**src/rtl/sync_fifo.sv**
```systemverilog
// sync_fifo: single-clock FIFO with a registered read port.
// Full/empty come from extended-MSB read and write pointers.
module sync_fifo #(
    parameter int DATA_WIDTH = 4,
    parameter int DEPTH      = 8,
    localparam int ADDR_WIDTH = $clog2(DEPTH)
) (
    input  logic                  clk,
    input  logic                  rst_a,
    input  logic                  wr_en,
    input  logic                  rd_en,
    input  logic [DATA_WIDTH-1:0] data_in,
    output logic [DATA_WIDTH-1:0] data_out,
    output logic                  full,
    output logic                  empty
);

    localparam logic [ADDR_WIDTH:0] PTR_ONE =
        {{ADDR_WIDTH{1'b0}}, 1'b1};

    logic [DATA_WIDTH-1:0] mem [DEPTH];
    logic [ADDR_WIDTH:0]   wr_ptr;
    logic [ADDR_WIDTH:0]   rd_ptr;
    logic                  do_wr;
    logic                  do_rd;

    assign empty = (wr_ptr == rd_ptr);
    assign full  =
        (wr_ptr[ADDR_WIDTH-1:0] == rd_ptr[ADDR_WIDTH-1:0]) &&
        (wr_ptr[ADDR_WIDTH] != rd_ptr[ADDR_WIDTH]);

    // A read frees a slot this cycle, so a full FIFO still accepts
    // a write when rd_en is high.
    assign do_wr = wr_en && (!full || rd_en);
    assign do_rd = rd_en && !empty;

    // Storage array; no reset since stale words never reach data_out.
    always_ff @(posedge clk) begin
        if (do_wr) begin
            mem[wr_ptr[ADDR_WIDTH-1:0]] <= data_in;
        end
    end

    // Pointers and the output register, cleared asynchronously.
    always_ff @(posedge clk or posedge rst_a) begin
        if (rst_a) begin
            wr_ptr   <= '0;
            rd_ptr   <= '0;
            data_out <= '0;
        end else begin
            if (do_wr) begin
                wr_ptr <= wr_ptr + PTR_ONE;
            end
            if (do_rd) begin
                data_out <= mem[rd_ptr[ADDR_WIDTH-1:0]];
                rd_ptr   <= rd_ptr + PTR_ONE;
            end
        end
    end

endmodule

```
**config.mk**
```make
export PLATFORM = ihp-sg13g2
export DESIGN_NAME = sync_fifo
export DESIGN_NICKNAME = d
export VERILOG_FILES = /design/src/rtl/sync_fifo.sv
export SDC_FILE = /design/constraint.sdc
export NUM_CORES = 1
export LEC_CHECK = 0
export BUFFER_PORTS_ARGS = -buffer_cell sg13g2_buf_2
export CAP_MARGIN = 20
export CORE_AREA = 18 18 96 99
export CTS_BUF_LIST = sg13g2_buf_2 sg13g2_buf_4 sg13g2_buf_8
export CTS_CLUSTER_DIAMETER = 120
export CTS_CLUSTER_SIZE = 7
export DETAILED_ROUTE_END_ITERATION = 8
export DIE_AREA = 0 0 114 117
export GPL_TIMING_DRIVEN = 1
export PLACE_DENSITY = 0.9
export SYNTH_ARGS = -nofsm -noshare
export SYNTH_HDL_FRONTEND = slang
export SYNTH_SLANG_ARGS = --single-unit
```
**constraint.sdc**
```tcl
create_clock -name clk -period 2.6 [get_ports clk]
set_input_delay 0.65 -clock clk [delete_from_list [all_inputs] [get_ports clk]]
set_output_delay 0.65 -clock clk [all_outputs]
set_load 0.01 [all_outputs]
```
== Word-level counts from Yosys, hierarchy flattened ==
Memory sizes are Yosys's and may differ from the RTL's. A register that Yosys moved wholly into a read port is not among the register bits.
Cells that the tools add are included.

* Register bits after elaboration: 8
* Memories kept: 1
* Memory bits (writable): 32
* Input port bits: 8

* Reductions and logical operators: 6
* Add/subtract/negate cells: 2
* Equal/unequal tests: 3
* Muxes and demuxes: 2

{| class="wikitable"
|+ Memory list
! name !! words !! width !! rd ports !! clocked after Yosys merged registers in !! wr ports !! RTL line !! source
|-
| mem || 8 || 4 || 1 || 1 || 1 || 21 || <nowiki>logic [DATA_WIDTH-1:0] mem [DEPTH];</nowiki>
|}

{| class="wikitable"
|+ Operator list
! kind !! count
|-
| 4-bit by 1-bit adder with 4-bit output (second input constant) || 2
|-
| 4-bit equality test || 1
|-
| 3-bit equality test || 1
|-
| 1-bit logical AND || 3
|-
| 1-bit zero test || 2
|-
| 1-bit two-way mux || 2
|-
| 1-bit logical OR || 1
|-
| 1-bit != test || 1
|}

== Logic depth before layout (Yosys ltp) ==
Gate-level depths: netlist of run 1.

* Depth after elaboration: 7
* Mapped depth: 6
* Gate-level depth less buffers: 4

== Worst setup path after synthesis of run 1 ==
Ideal clock, no wire load.

* Kind: input port to flip-flop
* Start: input rd_en
* End: memory mem[3][0]
* Buffers on the path: 1
* Path slack: 1.113 ns
* Stages on the path: 5
* Data required time: 2.478 ns
* Setup time: 0.122 ns
* Data arrival time: 1.365 ns
* Path through: nand2b_1 > nor4_2 > or4_1 > buf_2 > mux2_1

* Longest elaborated chain between the ends: 4

{| class="wikitable"
|+ Ends and longest elaborated chain
! what !! RTL line !! source
|-
| start: declaration || 11 || <nowiki>input logic rd_en,</nowiki>
|-
| 1-bit logical OR || 34 || <nowiki>assign do_wr = wr_en && (!full || rd_en);</nowiki>
|-
| 1-bit logical AND || 34 ||
|-
| 1-bit two-way mux || 39 || <nowiki>if (do_wr) begin</nowiki>
|-
| 1-bit two-way mux (not written as such) || 40 || <nowiki>mem[wr_ptr[ADDR_WIDTH-1:0]] <= data_in;</nowiki>
|-
| end: declaration || 21 ||
|}

Every way passes these cells.

== Worst setup path in the final report of run 1 ==
* Start: register rd_ptr[2]
* End: output empty

* Longest elaborated chain between the ends: 1

{| class="wikitable"
|+ Ends and longest elaborated chain
! what !! RTL line !! source
|-
| start: declaration || 23 || <nowiki>logic [ADDR_WIDTH:0] rd_ptr;</nowiki>
|-
| start signal: assignment || 56 || <nowiki>rd_ptr <= rd_ptr + PTR_ONE;</nowiki>
|-
| 4-bit equality test || 27 || <nowiki>assign empty = (wr_ptr == rd_ptr);</nowiki>
|-
| end: declaration || 15 || <nowiki>output logic empty</nowiki>
|}

Every way passes these cells.

==> flow_summary.json, run 1 <==
{
  "postCtsHoldBufs": 0,
  "fin_cells": 197,
  "start_util_pct": 61.6,
  "crit_arrival_ns": 1.17,
  "drt-pass1-iter-count": 4,
  "ys_seq_area_share_pct": 56.7,
  "r2r-end": "mem[4][0]",
  "cts_max_level": 3,
  "syn_area_per_cell_um2": 26.4,
  "finalSetupViolCount": 0,
  "root_buffer": "buf_4",
  "grt_pass1_vias": 1307,
  "cts_resized": 0,
  "power_density_mw_per_mm2": 619,
  "grt_util_all_layers_pct": 6.11,
  "first_iter_violations": 134,
  "tightest_slew_ns": 0.434,
  "rsz0062_at_grt": "no",
  "synthTopCellsByArea": "dfrbpq_1, mux2_1, mux4_1, nor4_2, xnor2_1",
  "cts_num_sinks": 44,
  "placement.io_buffers": 13,
  "drive_gt1_share_pct": 15.2,
  "antenna_found_initial": 0,
  "nFillCells": 265,
  "synth_warnings": 1,
  "num_vias": 1275,
  "drtAntennaViolNets": 0,
  "max_stage_delay_ns": 0.29,
  "cap_violations": 0,
  "crit_path_cell_trace": "xor2_1, nor4_2, buf_2",
  "drv_fanout": 0,
  "die_area_mm2": 0.0133,
  "cts_tree": "done",
  "vias_per_cell": 6.47,
  "min_from": "wr_ptr[3]",
  "cts_setup_buffers": 0,
  "synthCells": 144,
  "fp.dieH_um": 117,
  "synth_seq_cells": 44,
  "whs_path_depth": 1,
  "place_area_mm2": 0.00410,
  "antennaDiodeCount": 0,
  "yosys.area.top_type_share_pct": 56.7,
  "rrSetupSlack_ns": 1.10,
  "cp-end-kind": "output pin",
  "r2r-start": "rd_ptr[2]",
  "drt_wl_total_um": 5610,
  "min_path_type": "register to register",
  "hold_viol_final": 0,
  "stdcell_area_mm2": 0.00425,
  "crit_type": "register to output pin",
  "worstSkewPairLatency_ns": 0.23,
  "reg2regPathDepth": 4,
  "grt_max_degree": 9,
  "p_leak_nw": 147,
  "layout_min_cycle_time_ns": 1.82,
  "cts_buffers": 9,
  "grt_pass1_wl_um": 8560,
  "place_inst": 184,
  "crit_path_start_kind": "register",
  "fp.dieW_um": 114,
  "pin_count": 14,
  "grt_overflow": 0,
  "fin_crit_sh_pct": 70.1,
  "yosys.area.top_type": "dfrbpq_1",
  "crit_slowest_cell": "dfrbpq_1",
  "status": "completed",
  "ys_types": 25,
  "drc": 0,
  "fin_ws_ns": 0.778,
  "required_ns": 1.95,
  "hpwlAfterDp_um": 4250,
  "fmaxAchievable_mhz": 549,
  "startpoint": "rd_ptr[2]",
  "slew_viol_final": 0,
  "utilization_pct": 68.8,
  "gp_congestion": 0.453,
  "rows": 21,
  "cp_max_fo": 6,
  "syn2layout_area_growth_pct": 11.7,
  "cts_buffer_depth": 2,
  "setup-tns-final_ns": 0,
  "fin_nets": 203,
  "post_drt_wl_per_cell_um": 28.5,
  "skew_ns": 0.00359,
  "nWellTaps": 0,
  "clkTransAtPathRegs_ns": 0.04,
  "dp_slack_ns": 0.867,
  "synth_area_mm2": 0.00380,
  "peakVddDrop_uv": 6180,
  "coreArea_mm2": 0.00617,
  "relSlewSlack_pct": 82.7,
  "hold_path_end": "wr_ptr[3]"
}
-- synthesized netlist by cell type --
library cell  count
and4_1            1
buf_1             3
buf_2             3
buf_8             1
dfrbpq_1         44
inv_1             4
mux2_1           37
mux2_2            3
mux4_1            8
nand2_1           1
nand2b_1          4
nand3_1           3
nand3b_1          1
nand4_1           3
nor2_1            2
nor2b_1           1
nor3_1            2
nor4_1            2
nor4_2            4
or2_1             1
or4_1             2
or4_2             1
tiehi             1
xnor2_1           6
xor2_1            6
-- routing by layer --
metal | vias to the layer above | GRT usage [%] | wire (um)
Metal1 | 645 | - | -
Metal2 | 589 | 16.0 | 2850
Metal5 | - | 0 | 0
Metal4 | 0 | 0 | 299
Metal3 | 41 | 9.09 | 2460
-- cells in the final DEF, fill, tap and decap left out, drive strengths merged, types with 3 or more instances in the layout --
cell type / count
inv: 8
dfrbpq: 44
tiehi: 32
buf: 25
mux2: 40
xor2: 6
nand2b: 4
mux4: 8
or4: 3
nand3: 3
xnor2: 6
nor4: 6
nand4: 3
-- area by class of cell --
cell class,instances,area (um2),share of cell area (%)
Multi-Input combinational cell,88,1550,36.4
Clock buffer,9,131,3.08
Tie cell,32,232,5.47
Sequential cell,44,2160,50.7
Timing Repair Buffer,16,140,3.29
Inverter,4,21.8,0.513
Clock inverter,4,21.8,0.513
-- state kept, by name (all words and copies together), names as in the netlist --
register  count
mem          32
data_out      4
rd_ptr        4
wr_ptr        4
-- worst max-delay path: cells and delay by family (launching register included) --
kind / cells / cell delay, ns
AND/OR/NAND/NOR: 1 / 0.28
flip-flops: 1 / 0.29
XOR/XNOR: 1 / 0.23
buffers and inverters: 1 / 0.15
-- stage by stage --
step	total power, W	hold WS, ns
after floorplan	0.00219	0.282
after global placement	0.00232	0.295
after detailed placement	0.00237	0.303
after CTS	0.00264	0.315
after global routing	0.00275	0.329
final	0.00263	0.314
-- logic make-up (layout without fill, tap and decap cells) --
family | count (synthesis) | in the layout | share of synthesized area [%]
muxes | 48 | 48 | 27.2
DFF | 44 | 44 | 56.7
and+or+nand+nor | 28 | 28 | 8.83
xor gates and xnor gates | 12 | 12 | 4.58
buffers and inverters | 11 | 33 | 2.48
other | 1 | 32 | 0.191
-- worst max path at each step --
| stage | slack (ns) | end |
|---|---|---|
| 2_1_floorplan | 1.11 | mem[3][0] |
| 3_3_place_gp | 0.92 | mem[4][2] |
| 3_5_place_dp | 0.87 | mem[4][0] |
| 4_1_cts | 0.78 | empty |
| 5_1_grt | 0.69 | empty |
| 6_report | 0.78 | empty |
-- power breakdown --
part / total, W / switching (W) / internal, W
Combinational: 0.000791 / 0.000296 / 0.000495
Sequential: 0.00156 / 0.000176 / 0.00139
Clock: 0.000274 / 0.000142 / 0.000132
(Power assumes the default switching activity.)
==> run 2, diff against run 1 <==
--- a/config.mk
+++ b/config.mk
@@ -7,14 +7,14 @@
 export LEC_CHECK = 0
 export BUFFER_PORTS_ARGS = -buffer_cell sg13g2_buf_2
 export CAP_MARGIN = 20
-export CORE_AREA = 18 18 96 99
+export CORE_AREA = 18 18 99 102
 export CTS_BUF_LIST = sg13g2_buf_2 sg13g2_buf_4 sg13g2_buf_8
 export CTS_CLUSTER_DIAMETER = 120
 export CTS_CLUSTER_SIZE = 7
 export DETAILED_ROUTE_END_ITERATION = 8
-export DIE_AREA = 0 0 114 117
+export DIE_AREA = 0 0 117 120
 export GPL_TIMING_DRIVEN = 1
-export PLACE_DENSITY = 0.9
+export PLACE_DENSITY = 0.85
 export SYNTH_ARGS = -nofsm -noshare
 export SYNTH_HDL_FRONTEND = slang
 export SYNTH_SLANG_ARGS = --single-unit
==> constraint.sdc (replaced) <==
create_clock -name clk -period 1.8 [get_ports clk]
set_input_delay 0.45 -clock clk [delete_from_list [all_inputs] [get_ports clk]]
set_output_delay 0.45 -clock clk [all_outputs]
set_load 0.01 [all_outputs]
==> run 2 against run 1 <==
  * Flip-flop and latch count is the same
  * Via count is 2.8% lower
  * Utilization decreased by 2.2 points
  * Power rose by 44%
  * First-iteration DRC count decreased by 63%
  * Setup slack worse by 0.58 ns
  * Final area increased by 0.34%
  * Non-clock buffer count increased by 2
  * Hold slack got worse by 0.0058 ns
  * Die area rose by 5.3%
  * Highest routed layer unchanged
==> flow_summary.json, run 2 (same netlist as run 1, synthesis figures left out) <==
{
  "status": "completed",
  "antenna_found_initial": 0,
  "p_leak_nw": 162,
  "p_clk_share_pct": 10.5,
  "crit_path_start_kind": "register",
  "drt_wl_total_um": 5480,
  "clkTransAtPathRegs_ns": 0.04,
  "die_area_mm2": 0.0140,
  "nFillCells": 283,
  "grt_pass1_vias": 1368,
  "p_sw_share_pct": 23.2,
  "cp-end-kind": "output pin",
  "grt_pass1_wl_um": 8860,
  "power_density_mw_per_mm2": 890,
  "min_path_type": "register to register",
  "cp_max_fo": 6,
  "finalSetupViolCount": 0,
  "grt_util_all_layers_pct": 5.92,
  "cts_num_sinks": 44,
  "cts_buffers": 9,
  "postCtsHoldBufs": 0,
  "fp.dieW_um": 117,
  "drt-pass1-iter-count": 4,
  "hold_viol_final": 0,
  "final_common_cell": "dfrbpq_1",
  "pin_count": 14,
  "drive_gt1_share_pct": 15.1,
  "skew_ns": 0.00244,
  "combPwrFrac_pct": 30.5,
  "setup-tns-final_ns": 0,
  "power.net_switching_w": 0.000881,
  "slew_viol_final": 0,
  "cts_setup_buffers": 0,
  "grt_overflow": 0,
  "grt_max_degree": 9,
  "largest_reg_flops": 32,
  "intPower_w": 0.00291,
  "fmaxAchievable_mhz": 622,
  "cts_buffer_depth": 2,
  "required_ns": 1.35,
  "gp_congestion": 0.470,
  "rsz0062_at_grt": "no",
  "crit_arrival_ns": 1.16,
  "drv_fanout": 0,
  "rows": 21,
  "cts_max_level": 3,
  "antennaDiodeCount": 0,
  "final_cell_mix": "dfrbpq_1, mux2_1, tiehi",
  "placement.io_buffers": 13,
  "root_buffer": "buf_4",
  "start_util_pct": 59.4,
  "fin_nets": 205,
  "first_iter_violations": 50,
  "crit_type": "register to output pin",
  "worstSkewPairLatency_ns": 0.22,
  "utilization_pct": 66.6,
  "layout_min_cycle_time_ns": 1.61,
  "relSlewSlack_pct": 84.3,
  "cap_violations": 0,
  "fin_crit_sh_pct": 89.3,
  "post_drt_wl_per_cell_um": 27.6,
  "multi_input_area_mm2": 0.00155,
  "syn2layout_area_growth_pct": 12.1,
  "cts_tree": "done",
  "peakVddDrop_uv": 5610,
  "regArea_mm2": 0.00216,
  "hpwlAfterDp_um": 4300,
  "fp.dieH_um": 120,
  "cts_resized": 0,
  "tightest_slew_ns": 0.393,
  "pwr-share-seq_pct": 58.9,
  "rrSetupSlack_ns": 0.35,
  "vias_per_cell": 6.23,
  "nWellTaps": 0,
  "drc": 0,
  "drtAntennaViolNets": 0,
  "coreArea_mm2": 0.00640,
  "num_vias": 1239
}
[run 2: changes by cell type in the layout (fill, tap and decap cells not counted), sizes merged]
cell	previous run	this run
buf	25	27
[run 2: final timing paths]
path	from	depth (start not counted)	end
min	rd_ptr[3]	1	rd_ptr[3]
max reg2reg	rd_ptr[1]	4	mem[4][1]
max	rd_ptr[2]	3	empty
max in group asynchronous	rst_a	3	data_out[0]
min reg2reg	rd_ptr[3]	1	rd_ptr[3]
min in group asynchronous	rst_a	2	rd_ptr[1]
[run 2: critical path, stage by stage, from the launching register on]
cell and delay [ns]:
dfrbpq_1 0.28, xor2_1 0.22, nor4_2 0.27, buf_2 0.15
[run 2: power by group through the flow]
| stage | clock network, W | logic [W] | registers, W |
|---|---|---|---|
| after global routing | 0.000446 | 0.00126 | 0.00228 |
| after global placement | 0 | 0.00112 | 0.00224 |
| final | 0.000400 | 0.00116 | 0.00224 |
| after CTS | 0.000408 | 0.00117 | 0.00224 |
| after floorplan | 0 | 0.00100 | 0.00216 |
| after detailed placement | 0 | 0.00116 | 0.00226 |
[run 2: area by class of cell]
type                       count  area share, %
clock buffer                   9           3.07
clock inverter                 4          0.511
inverter                       4          0.511
multi-input combinational     88           36.3
sequential                    44           50.6
tie                           32           5.45
timing repair buffer          18           3.62
[run 2: stage by stage]
stage          setup slack [ns]  area (um2)  cells  hold WS (ns)  total power (W)
6_report                  0.193        4260    199         0.308          0.00379
2_1_floorplan             0.513        4030    175         0.282          0.00316
4_1_cts                   0.179        4260    199         0.312          0.00382
5_1_grt                   0.101        4260    199         0.329          0.00398
3_5_place_dp              0.308        4110    186         0.299          0.00342
3_3_place_gp              0.338        4110    186         0.297          0.00336
[run 2: metal layers]
layer   track usage, %  share of wire, %  wire (um)
Metal5               0                 0          0
Metal3            8.75                43       2380
Metal2            15.9                54       2990
Metal4           0.140               2.2        123
==> run 3, diff against run 2 <==
--- a/config.mk
+++ b/config.mk
@@ -15,6 +15,7 @@
 export DIE_AREA = 0 0 117 120
 export GPL_TIMING_DRIVEN = 1
 export PLACE_DENSITY = 0.85
+export RECOVER_POWER = 100
 export SYNTH_ARGS = -nofsm -noshare
 export SYNTH_HDL_FRONTEND = slang
 export SYNTH_SLANG_ARGS = --single-unit
==> run 3 against run 2 <==
  * Combinational power barely moved
  * Critical path depth rose by 1
  * Register-to-register slack lost 0.17 ns
  * Global-route usage unchanged
  * Hold slack is essentially flat
  * Via count is 0.40% higher
  * Sequential share of layout area rose by 0.26 points
  * Critical path type is now register to register
  * Critical endpoint is now mem[5][3]
==> flow_summary.json, run 3 (same netlist as run 1, synthesis figures left out) <==
{
  "finalSetupViolCount": 0,
  "drt_wl_total_um": 5480,
  "grt_pass1_vias": 1368,
  "peakVddDrop_uv": 5610,
  "antennaDiodeCount": 0,
  "start_util_pct": 59.4,
  "hold_viol_final": 0,
  "crit_arrival_ns": 1.72,
  "cp-end-kind": "register",
  "whs_ns": 0.308,
  "grt_util_all_layers_pct": 5.92,
  "fin_crit_sh_pct": 89.8,
  "num_vias": 1244,
  "gp_congestion": 0.470,
  "rsz0062_at_grt": "no",
  "final_common_cell": "dfrbpq_1",
  "clkTransAtPathRegs_ns": 0.04,
  "postCtsHoldBufs": 0,
  "relSlewSlack_pct": 77.6,
  "max_stage_delay_ns": 0.52,
  "grt_max_degree": 9,
  "crit_path_start_kind": "register",
  "fp.dieW_um": 117,
  "cts_tree": "done",
  "drive_gt1_share_pct": 11.6,
  "layout_min_cycle_time_ns": 1.62,
  "min_path_type": "register to register",
  "fp.dieH_um": 120,
  "stdcell_area_mm2": 0.00424,
  "setup-tns-final_ns": 0,
  "cts_buffers": 9,
  "hpwlAfterDp_um": 4300,
  "worstSkewPairLatency_ns": 0.22,
  "skew_ns": 0.00286,
  "grt_overflow": 0,
  "first_iter_violations": 58,
  "crit_slowest_cell": "nor4_1",
  "cts_num_sinks": 44,
  "die_area_mm2": 0.0140,
  "p_leak_nw": 162,
  "status": "completed",
  "final_cell_mix": "dfrbpq_1, mux2_1, tiehi",
  "antenna_found_initial": 0,
  "pin_count": 14,
  "cts_buffer_depth": 2,
  "power_density_mw_per_mm2": 889,
  "post_drt_wl_per_cell_um": 27.5,
  "drv_fanout": 0,
  "slew_viol_final": 0,
  "largest_reg_flops": 32,
  "coreArea_mm2": 0.00640,
  "place_area_mm2": 0.00411,
  "rows": 21,
  "nWellTaps": 0,
  "grt_pass1_wl_um": 8860,
  "vias_per_cell": 6.25,
  "root_buffer": "buf_4",
  "drt-pass1-iter-count": 4,
  "drc": 0,
  "cts_resized": 0,
  "crit_type": "register to register",
  "cts_max_level": 3,
  "crit_path_cell_trace": "xor2_1, nor4_1, or4_1, mux2_1",
  "required_ns": 1.91,
  "fin_nets": 205,
  "cts_setup_buffers": 0,
  "fmaxAchievable_mhz": 619,
  "cp_max_fo": 6,
  "syn2layout_area_growth_pct": 11.5,
  "placement.io_buffers": 13,
  "tightest_slew_ns": 0.561,
  "drtAntennaViolNets": 0,
  "cap_violations": 0
}
==> run 3: changes by cell type in the layout (fill, tap and decap cells not counted) <==
cell	before	now
buf_1	5	11
nor4_2	4	3
nor4_1	2	3
buf_2	13	7
==> run 3: layout make-up <==
class                   instances  area (um2)
fillers                       286        2160
multi-input cells              88        1530
repair buffers                 18         143
tie cells                      32         232
clock buffers                   9         131
flip-flops and latches         44        2160
clock inverters                 4        21.8
inverters                       4        21.8
==> run 3: metal layers <==
| layer | wire, um | global-route usage, % | up-vias |
|---|---|---|---|
| Metal1 | - | - | 650 |
| Metal2 | 2920 | 15.9 | 566 |
| Metal3 | 2370 | 8.75 | 28 |
| Metal4 | 185 | 0.140 | 0 |
| Metal5 | 0 | 0 | - |
==> run 3: worst max-delay path, delay by kind of cell (launching register included) <==
family / cells / cell delay [ns]
and+or+nand+nor: 2 / 0.81
DFF: 1 / 0.29
xor gates and xnor gates: 1 / 0.21
muxes: 1 / 0.19
==> run 3: where the power goes <==
part	internal [W]	switching [W]	total, W
Combinational	0.000704	0.000432	0.00114
Sequential	0.00201	0.000230	0.00224
Clock	0.000190	0.000208	0.000399
Total	0.00290	0.000871	0.00377
==> run 3: path summary, 6_finish.rpt <==
check / startpoint / end / slack [ns] / depth (start not counted)
worst max-delay path: rd_ptr[2] / mem[5][3] / 0.18 / 4
worst min-delay path: rd_ptr[3] / rd_ptr[3] / 0.31 / 1
worst max register to register: rd_ptr[2] / mem[5][3] / 0.18 / 4
worst min register to register: rd_ptr[3] / rd_ptr[3] / 0.31 / 1
max in group asynchronous: rst_a / data_out[0] / 1.00 / 3
min in group asynchronous: rst_a / rd_ptr[1] / 0.60 / 2
==> run 3: per-stage QoR <==
stage                     utilization (%)  instances  total power [W]  setup slack, ns
after detailed placement             64.2        186          0.00342            0.308
after CTS                            66.6        199          0.00382            0.179
after global placement               64.2        186          0.00336            0.338
after global routing                 66.2        199          0.00396           0.0653
final                                66.2        199          0.00377            0.184
after floorplan                         -        175          0.00316            0.513
